==> config.mk <==
export PLATFORM = asap7
export DESIGN_NAME = booth8_seq_mul
export DESIGN_NICKNAME = d
export VERILOG_FILES = /design/src/rtl/booth8_seq_mul.sv
export SDC_FILE = /design/constraint.sdc
export NUM_CORES = 1
export LEC_CHECK = 0
export BUFFER_PORTS_ARGS = -buffer_cell BUFx2_ASAP7_75t_R
export CAP_MARGIN = 20
export CORE_MARGIN = 0.5
export CORE_UTILIZATION = 50
export CORNER = BC
export CTS_CLUSTER_DIAMETER = 20
export CTS_CLUSTER_SIZE = 25
export DETAILED_ROUTE_END_ITERATION = 10
export PLACE_DENSITY = 0.7
export SYNTH_ARGS = -nofsm -noshare
export SYNTH_HDL_FRONTEND = slang
export SYNTH_SLANG_ARGS = --single-unit
export TNS_END_PERCENT = 5
==> constraint.sdc <==
# times in ps, capacitances in fF
create_clock -name clk -period 904 [get_ports clk]
set_input_delay 90.4 -clock clk [delete_from_list [all_inputs] [get_ports clk]]
set_output_delay 90.4 -clock clk [all_outputs]
set_load 1 [all_outputs]
==> src/rtl/booth8_seq_mul.sv <==
// Iterative 16x16 signed multiplier: walks the multiplier in radix-8 Booth groups,
// feeding an external partial-product generator and accumulating one group per cycle.
module booth8_seq_mul #(
    parameter int PP_WIDTH   = 19,
    parameter int PROD_WIDTH = 32
) (
    input  logic                  clk,
    input  logic                  rst,
    input  logic                  start,
    input  logic [15:0]           a_in,
    input  logic [15:0]           b_in,
    output logic                  busy,
    output logic                  done,
    output logic [PROD_WIDTH-1:0] product,
    output logic [15:0]           pp_a,
    output logic [3:0]            pp_sel,
    input  logic [PP_WIDTH-1:0]   pp_in,
    input  logic                  pp_sign
);

    typedef enum logic [1:0] {
        IDLE = 2'd0,
        CALC = 2'd1,
        DONE = 2'd2
    } state_t;

    state_t                  state;
    state_t                  state_next;
    logic [2:0]              count;
    logic [17:0]             breg;
    logic [PROD_WIDTH-1:0]   acc;
    logic [PROD_WIDTH-1:0]   acc_sum;
    logic [18:0]             b_ext;
    logic [3:0]              window;
    logic [3:0]              booth_sel;
    logic [PROD_WIDTH-1:0]   pp_ext;
    logic [PROD_WIDTH-1:0]   term;
    logic [4:0]              shift_amt;

    // Implicit zero below the LSB so group 0 sees breg[-1] = 0.
    assign b_ext = {breg, 1'b0};

    always_comb begin
        window = 4'b0000;
        case (count)
            3'd0:    window = b_ext[3:0];
            3'd1:    window = b_ext[6:3];
            3'd2:    window = b_ext[9:6];
            3'd3:    window = b_ext[12:9];
            3'd4:    window = b_ext[15:12];
            3'd5:    window = b_ext[18:15];
            default: window = 4'b0000;
        endcase
    end

    // Digit = -4*w3 + 2*w2 + w1 + w0, encoded as {negative, magnitude}; zero is never negative.
    always_comb begin
        booth_sel = 4'b0000;
        case (window)
            4'b0000: booth_sel = 4'b0000;
            4'b0001: booth_sel = 4'b0001;
            4'b0010: booth_sel = 4'b0001;
            4'b0011: booth_sel = 4'b0010;
            4'b0100: booth_sel = 4'b0010;
            4'b0101: booth_sel = 4'b0011;
            4'b0110: booth_sel = 4'b0011;
            4'b0111: booth_sel = 4'b0100;
            4'b1000: booth_sel = 4'b1100;
            4'b1001: booth_sel = 4'b1011;
            4'b1010: booth_sel = 4'b1011;
            4'b1011: booth_sel = 4'b1010;
            4'b1100: booth_sel = 4'b1010;
            4'b1101: booth_sel = 4'b1001;
            4'b1110: booth_sel = 4'b1001;
            4'b1111: booth_sel = 4'b0000;
            default: booth_sel = 4'b0000;
        endcase
    end

    always_comb begin
        pp_ext    = {{(PROD_WIDTH-PP_WIDTH){pp_in[PP_WIDTH-1]}}, pp_in};
        term      = pp_sign ? (~pp_ext + 1'b1) : pp_ext;
        shift_amt = {2'b00, count} * 5'd3;
        acc_sum   = acc + (term << shift_amt);
    end

    always_comb begin
        state_next = state;
        busy       = 1'b0;
        done       = 1'b0;
        pp_sel     = 4'b0000;
        case (state)
            IDLE: begin
                if (start) begin
                    state_next = CALC;
                end
            end
            CALC: begin
                busy   = 1'b1;
                pp_sel = booth_sel;
                if (count == 3'd5) begin
                    state_next = DONE;
                end
            end
            DONE: begin
                busy       = 1'b1;
                done       = 1'b1;
                state_next = IDLE;
            end
            default: state_next = IDLE;
        endcase
    end

    // Product is only overwritten by a completed multiply, so it stays put while idle or busy.
    always_ff @(posedge clk) begin
        if (rst) begin
            state   <= IDLE;
            count   <= 3'd0;
            breg    <= 18'd0;
            acc     <= '0;
            product <= '0;
            pp_a    <= 16'd0;
        end else begin
            state <= state_next;
            case (state)
                IDLE: begin
                    if (start) begin
                        pp_a  <= a_in;
                        breg  <= {{2{b_in[15]}}, b_in};
                        acc   <= '0;
                        count <= 3'd0;
                    end
                end
                CALC: begin
                    acc   <= acc_sum;
                    count <= count + 3'd1;
                    if (count == 3'd5) begin
                        product <= acc_sum;
                    end
                end
                default: begin
                end
            endcase
        end
    end

endmodule

==> asap7_excerpts/config.mk <==
# Some lines of asap7/config.mk
# The design's config.mk overrides what is set with ?=.
export DONT_USE_CELLS          = *x1p*_ASAP7* *xp*_ASAP7*
export DONT_USE_CELLS          += SDF* ICG*
export PLACE_DENSITY ?= 0.60
export MIN_ROUTING_LAYER       ?= M2
export MIN_CLK_ROUTING_LAYER   ?= M4
export MAX_ROUTING_LAYER       ?= M7
==> asap7_excerpts/tech.lef <==
# Some lines of asap7/lef/asap7_tech_1x_201209.lef
LAYER M2
  TYPE ROUTING ;
  DIRECTION HORIZONTAL ;
  WIDTH 0.018 ;
  PITCH 0.045 0.036 ;
END M2
LAYER M3
  TYPE ROUTING ;
  DIRECTION VERTICAL ;
  PITCH 0.036 ;
  WIDTH 0.018 ;
END M3
LAYER M4
  TYPE ROUTING ;
  DIRECTION HORIZONTAL ;
  PITCH 0.048 ;
  WIDTH 0.024 ;
END M4
LAYER M5
  TYPE ROUTING ;
  DIRECTION VERTICAL ;
  PITCH 0.048 ;
  WIDTH 0.024 ;
END M5
LAYER M6
  TYPE ROUTING ;
  DIRECTION HORIZONTAL ;
  PITCH 0.064 ;
  WIDTH 0.032 ;
END M6
LAYER M7
  TYPE ROUTING ;
  DIRECTION VERTICAL ;
  PITCH 0.064 ;
  WIDTH 0.032 ;
  TYPE ROUTING ;
  DIRECTION VERTICAL ;
END M7
# Some lines of asap7/lef/asap7sc7p5t_28_R_1x_220121a.lef
SITE asap7sc7p5t
  CLASS CORE ;
  SIZE 0.054 BY 0.270 ;
END asap7sc7p5t
==> asap7_excerpts/setRC.tcl <==
# Some lines of asap7/setRC.tcl
# Resistance in kohm and capacitance in fF, per um of wire. Final timing uses extracted values instead.
set_layer_rc -layer M2 -resistance 4.62311E-02 -capacitance 1.84542E-01
set_layer_rc -layer M3 -resistance 3.63251E-02 -capacitance 1.53955E-01
set_layer_rc -layer M4 -resistance 2.03083E-02 -capacitance 1.89434E-01
set_layer_rc -layer M5 -resistance 1.93005E-02 -capacitance 1.71593E-01
set_layer_rc -layer M6 -resistance 1.18619E-02 -capacitance 1.76146E-01
set_layer_rc -layer M7 -resistance 1.25311E-02 -capacitance 1.47030E-01
set_wire_rc -signal -resistance 3.23151E-02 -capacitance 1.73323E-01
set_wire_rc -clock -resistance 5.13971E-02 -capacitance 1.44549E-01
==> asap7_excerpts/cells.lib <==
/* Parts of the Liberty data used for synthesis and timing (excerpt, values as in the source).
   Cells: for some kinds of gate, the type with the most instances after synthesis. Some cells of
   the worst setup path after synthesis are included. Delay tables are given for some arcs of that
   path. Of an arc's conditions, only those that set its delay on the path are kept. Units and
   nominal conditions, the same in each file, are given once. Everything else is left out. */
/* asap7/lib/NLDM/asap7sc7p5t_AO_RVT_FF_nldm_211120.lib.gz */
library (asap7sc7p5t_AO_RVT_FF_nldm_211120) {
  delay_model : table_lookup;
  capacitive_load_unit (1,ff);
  leakage_power_unit : "1pW";
  time_unit : "1ps";
  voltage_unit : "1V";
  nom_temperature : 0;
  nom_voltage : 0.77;
  operating_conditions (PVT_0P77V_0C) {
    process : 1;
    temperature : 0;
    voltage : 0.77;
  }
  lu_table_template (delay_template_7x7_x1) {
    variable_1 : input_net_transition;
    variable_2 : total_output_net_capacitance;
  }
  cell (AO32x1_ASAP7_75t_R) {
    area : 0.11664;
    pin (Y) {
      direction : output;
      function : "(A1 * A2 * A3) + (B1 * B2)";
      timing () {
        related_pin : "A3";
        timing_sense : positive_unate;
        timing_type : combinational;
        when : "(A1 * A2 * B1 * !B2)";
        cell_fall (delay_template_7x7_x1) {
          index_1 ("5, 10, 20, 40, 80, 160, 320");
          index_2 ("0.72, 1.44, 2.88, 5.76, 11.52, 23.04, 46.08");
          values ( \
            "21.8081, 24.2785, 28.3827, 35.6179, 49.2174, 75.9491, 129.232", \
            "22.9858, 25.4616, 29.5861, 36.8245, 50.4345, 77.1681, 130.447", \
            "25.3954, 27.8719, 31.988, 39.2396, 52.8307, 79.5636, 132.841", \
            "29.5732, 32.0633, 36.2529, 43.5279, 57.1283, 83.8606, 137.139", \
            "36.1742, 38.8419, 43.1367, 50.5212, 64.1755, 90.9716, 144.233", \
            "46.1732, 49.0263, 53.5433, 61.1223, 74.923, 101.74, 155.126", \
            "62.4697, 65.6194, 70.5997, 78.5786, 92.414, 119.303, 172.698" \
          );
        }
      }
    }
    pin (A1) {
      direction : input;
      capacitance : 0.555933;
    }
    pin (A2) {
      direction : input;
      capacitance : 0.469737;
    }
    pin (A3) {
      direction : input;
      capacitance : 0.517448;
    }
    pin (B1) {
      direction : input;
      capacitance : 0.485909;
    }
    pin (B2) {
      direction : input;
      capacitance : 0.443089;
    }
  }
}
/* asap7/lib/NLDM/asap7sc7p5t_INVBUF_RVT_FF_nldm_220122.lib.gz */
library (asap7sc7p5t_INVBUF_RVT_FF_nldm_211120) {
  cell (INVx1_ASAP7_75t_R) {
    area : 0.04374;
    leakage_power () {
      value : 32.6162;
    }
    pin (Y) {
      direction : output;
      function : "!A";
    }
    pin (A) {
      direction : input;
      capacitance : 0.683716;
    }
  }
}
/* asap7/lib/NLDM/asap7sc7p5t_OA_RVT_FF_nldm_211120.lib.gz */
library (asap7sc7p5t_OA_RVT_FF_nldm_211120) {
  cell (OA211x2_ASAP7_75t_R) {
    area : 0.11664;
    leakage_power () {
      value : 109.87;
    }
    pin (Y) {
      direction : output;
      function : "(A1 * B * C) + (A2 * B * C)";
    }
    pin (A1) {
      direction : input;
      capacitance : 0.541166;
    }
    pin (A2) {
      direction : input;
      capacitance : 0.570419;
    }
    pin (B) {
      direction : input;
      capacitance : 0.437017;
    }
    pin (C) {
      direction : input;
      capacitance : 0.447261;
    }
  }
}
/* asap7/lib/NLDM/asap7sc7p5t_SIMPLE_RVT_FF_nldm_211120.lib.gz */
library (asap7sc7p5t_SIMPLE_RVT_FF_nldm_250407) {
  lu_table_template (delay_template_7x7) {
    variable_1 : input_net_transition;
    variable_2 : total_output_net_capacitance;
  }
  cell (AND2x2_ASAP7_75t_R) {
    area : 0.08748;
    cell_leakage_power : 91.3895;
    leakage_power () {
      value : 91.3895;
    }
    pin (Y) {
      direction : output;
      function : "(A * B)";
    }
    pin (A) {
      direction : input;
      capacitance : 0.565527;
    }
    pin (B) {
      direction : input;
      capacitance : 0.577011;
    }
  }
  cell (NAND2x1_ASAP7_75t_R) {
    area : 0.08748;
    cell_leakage_power : 73.0228;
    leakage_power () {
      value : 73.0228;
    }
    pin (Y) {
      direction : output;
      function : "(!A) + (!B)";
    }
    pin (A) {
      direction : input;
      capacitance : 1.07898;
    }
    pin (B) {
      direction : input;
      capacitance : 1.08055;
    }
  }
  cell (OR4x1_ASAP7_75t_R) {
    area : 0.10206;
    pin (Y) {
      direction : output;
      function : "(A) + (B) + (C) + (D)";
      timing () {
        related_pin : "C";
        timing_sense : positive_unate;
        timing_type : combinational;
        cell_fall (delay_template_7x7) {
          index_1 ("5, 10, 20, 40, 80, 160, 320");
          index_2 ("0.72, 1.44, 2.88, 5.76, 11.52, 23.04, 46.08");
          values ( \
            "25.011, 27.8934, 32.5978, 40.5182, 54.6336, 81.568, 134.871", \
            "25.9044, 28.7735, 33.4832, 41.4054, 55.5268, 82.4623, 135.765", \
            "27.6714, 30.5369, 35.2469, 43.1719, 57.2928, 84.2386, 137.544", \
            "30.6466, 33.6204, 38.3894, 46.3987, 60.5524, 87.5018, 140.802", \
            "35.292, 38.3431, 43.2666, 51.441, 65.8672, 92.9728, 146.29", \
            "43.4682, 46.7068, 51.8352, 60.2463, 74.8031, 102.075, 155.58", \
            "58.0273, 61.5575, 67.1063, 75.9418, 90.8791, 118.162, 171.656" \
          );
        }
      }
    }
    pin (A) {
      direction : input;
      capacitance : 0.65693;
    }
    pin (B) {
      direction : input;
      capacitance : 0.613645;
    }
    pin (C) {
      direction : input;
      capacitance : 0.612334;
    }
    pin (D) {
      direction : input;
      capacitance : 0.630443;
    }
  }
}
/* asap7/lib/NLDM/asap7sc7p5t_SEQ_RVT_FF_nldm_220123.lib */
library (asap7sc7p5t_SEQ_RVT_FF_nldm_220123) {
  cell (DFFHQNx1_ASAP7_75t_R) {
    area : 0.2916;
    leakage_power () {
      value : 150.698;
    }
    pin (QN) {
      direction : output;
      function : "IQN";
    }
    pin (CLK) {
      direction : input;
      capacitance : 0.52201;
    }
    pin (D) {
      direction : input;
      capacitance : 0.62135;
    }
    ff (IQN,IQNN) {
      clocked_on : "CLK";
      next_state : "!D";
    }
  }
}
Word level (Yosys, flattened, before mapping)
Memory sizes are Yosys's and may differ from the RTL's.
Index checks and enable logic that the tools add are counted.
Storage, ports and cells
  register bits after elaboration: 101
  bits in latches: 0
  RAM bits: 0
  memory bits (read-only): 64
  output and inout port bits: 54
  logic and storage cells: 42
  memories: 1
Cells by class
  add/sub/neg operators: 3
  $mul: 1
  div/mod/pow operators: 0
  order comparisons: 0
  equal/unequal tests: 9
  shift operators: 1
  muxes and demuxes: 12
  bitwise operators: 1
  reduce and logical (&&, ||, !) cells: 8
Memory list
  (no name shown): words 16, width 4, rd ports 1, clocked after Yosys merged registers in 0, wr ports 0, RTL line 59  | case (window)
Operators by type and width (count)
  $mux 32: 2
  $pmux 32 s2: 1
  $add 32x1->32 const B: 1
  $add 32x32->32: 1
  $not 32->32: 1
  $shl 32x5->32: 1
  $pmux 4 s6: 1
  $reduce_and 2->1: 4
  $eq 3x2->1 const B: 2
  $eq 3x3->1 const B: 2
  $pmux 3 s2: 1
  $mul 3x2->5 const B: 1
  $mux 2: 2
  $mux 4: 1
  $ne 2x2->1 const B: 2
  $pmux 2 s2: 1
  $add 3x1->3 const B: 1
  $eq 3x1->1 const B: 1
  $logic_not 3->1: 1
  $mux 3: 1
  $eq 2x1->1 const B: 1
  $eq 2x2->1 const B: 1
  $logic_not 2->1: 1
  $mux 1: 2
  2 further kinds: 2

Depth between registers and ports, before layout
  depth after elaboration: 6
  depth in mapped cells: 17
  gate-level depth less buffers: 15

Worst setup path before layout
No wires, ideal clock.
  kind: input port to flip-flop
  start point: input port pp_in[0]
  end point: register acc[27]
  setup time: 15.4 ps
  arrival time: 484.1 ps
  data required time: 888.6 ps
  path slack: 404.5 ps
  stages on the path: 14
  buffers on the path: 1
  cell sequence: BUFx2 -> OR4x1 -> AND3x1 -> OR3x1 -> AO32x1 -> AO222x2 -> AO222x2 -> AOI21x1 -> XNOR2x2 -> OR5x1 -> OR2x2 -> OA221x2 -> XNOR2x2 -> AO32x1
Between the ends
  cells in the longest elaborated chain, start to end: 6
Ends and longest elaborated chain
  from (decl): RTL line 17  | input logic [PP_WIDTH-1:0] pp_in,
  $not 32->32: RTL line 82  | term = pp_sign ? (~pp_ext + 1'b1) : pp_ext;
  $add 32x1->32: RTL line 82
  $mux 32 (*): RTL line 82
  $shl 32x5->32 (*): RTL line 84  | acc_sum = acc + (term << shift_amt);
  $add 32x32->32 (*): RTL line 84
  $pmux 32 s2 (*): RTL line 125  | case (state)
  to (signal assigned): RTL line 135  | acc <= acc_sum;
  to (decl): RTL line 31  | logic [PROD_WIDTH-1:0] acc;
Mark *: on every way between the ends. The rest lies on a longest branch, timed or not.
A chain may end at the register's enable or synchronous reset.

Worst setup path after layout
  start point: register count[2]
  end point: register acc[27]
Between the ends
  cells in the longest elaborated chain, start to end: 4
Ends and longest elaborated chain
  from (decl): RTL line 29  | logic [2:0] count;
  from (signal assigned): RTL line 136  | count <= count + 3'd1;
  $mul 3x2->5: RTL line 83  | shift_amt = {2'b00, count} * 5'd3;
  $shl 32x5->32: RTL line 84
  $add 32x32->32: RTL line 84
  $pmux 32 s2: RTL line 125
No other way between the ends.

The excerpt's cells in the synthesized netlist
Instances and area
  OA211x2: count 114, area 13.297 µm²
  DFFHQNx1: count 101, area 29.452 µm²
  NAND2x1: count 100, area 8.748 µm²
  AND2x2: count 93, area 8.136 µm²
  INVx1: count 91, area 3.980 µm²
  AO32x1: count 24, area 2.799 µm²
  OR4x1: count 20, area 2.041 µm²
  other types (37): count 752, area 85.978 µm²
  total: count 1295, area 154.431 µm²

Cell delays on the worst setup path before layout
No wires, ideal clock.
Launch
  kind: input port to flip-flop
  arrival at the input port: 90.4 ps
Arc by arc
  BUFx2: arc A to Y, edges fall to fall, slew at the input 0.0 ps, output load 7.83 fF, cell delay 20.3 ps
  OR4x1: arc C to Y, edges fall to fall, slew at the input 22.2 ps, output load 3.97 fF, cell delay 38.6 ps
  AND3x1: arc C to Y, edges fall to fall, slew at the input 25.9 ps, output load 3.91 fF, cell delay 25.2 ps
  OR3x1: arc B to Y, edges fall to fall, slew at the input 21.4 ps, output load 2.26 fF, cell delay 27.7 ps
  AO32x1: arc A3 to Y, edges fall to fall, slew at the input 16.2 ps, output load 2.89 fF, cell delay 31.1 ps
  AO222x2: arc A2 to Y, edges fall to fall, slew at the input 18.8 ps, output load 3.39 fF, cell delay 38.0 ps
  AO222x2: arc A2 to Y, edges fall to fall, slew at the input 16.4 ps, output load 1.24 fF, cell delay 33.1 ps
  AOI21x1: arc B to Y, edges fall to rise, slew at the input 10.8 ps, output load 3.40 fF, cell delay 16.3 ps
  XNOR2x2: arc B to Y, edges rise to fall, slew at the input 25.7 ps, output load 4.58 fF, cell delay 33.5 ps
  OR5x1: arc E to Y, edges fall to fall, slew at the input 16.5 ps, output load 2.22 fF, cell delay 39.3 ps
  OR2x2: arc B to Y, edges fall to fall, slew at the input 19.7 ps, output load 0.99 fF, cell delay 19.9 ps
  OA221x2: arc B2 to Y, edges fall to fall, slew at the input 7.1 ps, output load 5.45 fF, cell delay 30.2 ps
  XNOR2x2: arc B to Y, edges fall to rise, slew at the input 19.8 ps, output load 1.05 fF, cell delay 23.7 ps
  AO32x1: arc B2 to Y, edges rise to rise, slew at the input 7.9 ps, output load 0.62 fF, cell delay 16.8 ps
End of the path
  arrival time: 484.1 ps
  data required time: 888.6 ps
  path slack: 404.5 ps

==> run_results.csv <==
group,metric,value,unit
placed_design,gp_congestion,0.633,
clock_network,clkSinkCount,101,
placed_design,place_ws,278,ps
die,core,302,um^2
flow_run,maxCapViolations,0,
die,die_x,18.6,um
logic_synthesis,synth-seq-area-share,0.191,
clock_network,cts-htree-levels,3,
global_routing,grt_max_degree,88,
finish,multiInputGateArea,113,um^2
timing,fin_crit,629,ps
finish,drive_gt1_frac,0.432,
clock_network,numCtsBuffers,9,
status,status,"completed",
drt,route.detailed.drc,0,
finish,n_antenna_cell,0,
timing,max_clock_freq,1.59,GHz
power_and_ir_drop,p_sw_frac,0.392,
finish,finish.utilization,0.534,
logic_synthesis,syn_nets,1351,
worst_hold_path,hold_path.class,"register to register",
clock_network,post_cts_resized,0,
drt,viasPerCell,8.74,
placed_design,port-buffer-count,108,
critical_path,critPathKind,"register to register",
logic_synthesis,async_flop_share,0,
logic_synthesis,syn_area,154,um^2
clock_network,cts_buffer_depth,2,
clock_network,clock_latency,54,ps
logic_synthesis,ys_seq_elements,101,
finish,final_nets,1377,
timing,slew_viol_final,0,
logic_synthesis,synth.avg_cell_area,0.119,um^2
logic_synthesis,synth_top_area_cell,"DFFHQNx1",
critical_path,endpoint_kind,"register",
global_routing,use_m3,0.250,
timing,tns,0,ps
power_and_ir_drop,ir_worst_vdd,1460,uV
global_routing,busiest_layer,"M2",
logic_synthesis,synthTopCellsByArea,"DFFHQNx1 (19%), OA211x2 (8.6%), NAND2x1 (5.7%)",
power_and_ir_drop,p_int,360,uW
finish,areaGrowthSynthToFinish,4.47,%
global_routing,use_m4,0.0210,
global_routing,grt_pass1_wl,5660,um
timing,rsz0062_at_grt,"no",
timing,period_share,0.696,
logic_synthesis,ys_types,44,
timing,post-route-worst-setup-slack,275,ps
drt,vias,12700,
drt,wl,3700,um
timing,setup_viol,0,
global_routing,grt.overflow.total,0,
power_and_ir_drop,powerDensity,3680,nW/um^2
drt,drt_iter0_drc,321,
logic_synthesis,ys.flop_type,"DFFHQNx1",
global_routing,globalRoutem2Util,0.322,
clock_network,post-cts-setup-buffers,0,
die,die_h,18.6,um
placed_design,place_hpwl,2800,um
clock_network,clkTransAtPathRegs,28,ps
power_and_ir_drop,p_leak,107,nW
drt,ant_nets,0,
global_routing,grtUsageTotal,0.127,
clock_network,cts_tree,"done",
die,rows,64,
timing,skew,7.04,ps
finish,seqCellArea,29.5,um^2
die,dieArea,345,um^2
critical_path,cp.required,947,ps
die,io_pins,109,
finish,fill_cells,1645,
timing,worstMarginPinSlew,223,ps
critical_path,start_kind,"register",
power_and_ir_drop,power_switching,233,uW
critical_path,cp_max_fo,32,
power_and_ir_drop,pwr-share-comb,0.487,
timing,whs,41.2,ps
critical_path,arrival,673,ps
die,start_util,0.511,
power_and_ir_drop,clockPowerShare,0.183,
power_and_ir_drop,seqPwrFrac,0.330,
clock_network,holdBufCountCts,0,
timing,slew_headroom,0.303,
logic_synthesis,postSynthCellCount,1295,
clock_network,cts_root_buf,"BUFx4",
timing,hold_viol_final,0,
logic_synthesis,synth_top_area_share,0.191,
logic_synthesis,yosysWarnings,1,
drt,dr.pass1.iters,4,
global_routing,grt_pass1_vias,10800,
drt,wire_per_inst,2.55,um
==> worst max-delay path, stage by stage, from the launching register on <==
cell	delay (ps)
DFFHQNx1	112
INVx1	104
BUFx3	37
AO21x1	21
OAI21x1	40
AND2x2	31
AO222x2	35
AO222x2	34
AOI21x1	18
XNOR2x2	35
OR5x1	40
OR2x2	21
OA221x2	31
XNOR2x2	25
AO32x1	17
==> cell usage in the layout (no fill, tap or decap), drive strengths merged, types with 12 or more instances in the layout <==
cell type,instances
AO21,61
XNOR2,44
AOI21,19
AO221,13
NOR2,54
BUF,124
OA31,18
NOR3,13
OR4,20
AOI211,14
OAI21,36
OA211,114
NAND2,100
OAI22,20
OR3,73
AND4,18
AND3,50
AO32,24
OA21,63
OR5,12
AND2,93
INV,95
OR2,45
DFFHQN,101
MAJ,16
==> power groups by stage <==
stage | combinational (mW) | sequential [mW] | clock (mW)
finish | 0.289 | 0.196 | 0.108
global route | 0.298 | 0.197 | 0.115
CTS | 0.286 | 0.196 | 0.110
detailed placement | 0.286 | 0.202 | 0
global placement | 0.284 | 0.202 | 0
floorplan | 0.259 | 0.198 | 0
==> cell usage after synthesis (12+ instances only) <==
library cell	number
OR2x2	45
AO221x1	13
BUFx2	87
NOR3x1	13
OAI22x1	20
AND2x2	93
DFFHQNx1	101
MAJx2	16
NAND2x1	100
AND3x1	50
AOI21x1	19
OA21x2	63
AOI211x1	14
AO32x1	24
OR5x1	12
OR3x1	71
OA31x2	18
OAI21x1	36
AO21x1	61
XNOR2x2	42
OA211x2	114
OR4x1	20
INVx1	91
AND4x1	18
NOR2x1	54
==> routing by layer <==
layer,vias to the layer above,routed length [um]
M5,2,88
M7,-,0
M4,111,389
M1,4800,-
M3,867,1760
M6,0,1
M2,6928,1460
==> worst paths after layout <==
check / start / end / slack [ps] / depth (start not counted)
max reg2reg: count[2]$_SDFFE_PP0P_ / acc[27]$_SDFFE_PP0P_ / 275 / 14
max: count[2]$_SDFFE_PP0P_ / acc[27]$_SDFFE_PP0P_ / 275 / 14
min reg2reg: product[21]$_SDFFE_PP0P_ / product[21]$_SDFFE_PP0P_ / 41 / 1
min: product[21]$_SDFFE_PP0P_ / product[21]$_SDFFE_PP0P_ / 41 / 1
==> sequential cells by signal, summed over array words and instances, names as in the netlist <==
| register | flops |
|---|---|
| pp_a | 16 |
| acc | 32 |
| product | 32 |
| count | 3 |
| breg | 16 |
| state | 2 |
==> cells by family (layout without fill, tap and decap cells) <==
| logic type | Yosys count | count (layout) | share of synthesized area |
|---|---|---|---|
| compound gates | 442 | 442 | 0.367 |
| xor+xnor | 55 | 55 | 0.0573 |
| fa+ha+maj | 17 | 17 | 0.0149 |
| buf+inv | 190 | 221 | 0.0757 |
| flops | 101 | 101 | 0.191 |
| simple gates | 490 | 490 | 0.295 |
==> final cells by class <==
| class | instances | share of cell area |
|---|---|---|
| repair buffers | 114 | 0.0531 |
| flip-flops and latches | 101 | 0.183 |
| multi-input cells | 1004 | 0.702 |
| well taps | 128 | 0.0231 |
| clock buffers | 10 | 0.00714 |
| clock inverters | 6 | 0.00696 |
| inverters | 91 | 0.0247 |
==> through the flow <==
step	std cells	cell area [um^2]	total power [mW]
3_3_place_gp	1437	159	0.487
6_report	1454	161	0.593
5_1_grt	1454	161	0.610
3_5_place_dp	1438	159	0.488
4_1_cts	1454	161	0.592
2_1_floorplan	1295	154	0.457
Note: power is estimated with default switching activity, not from simulation.
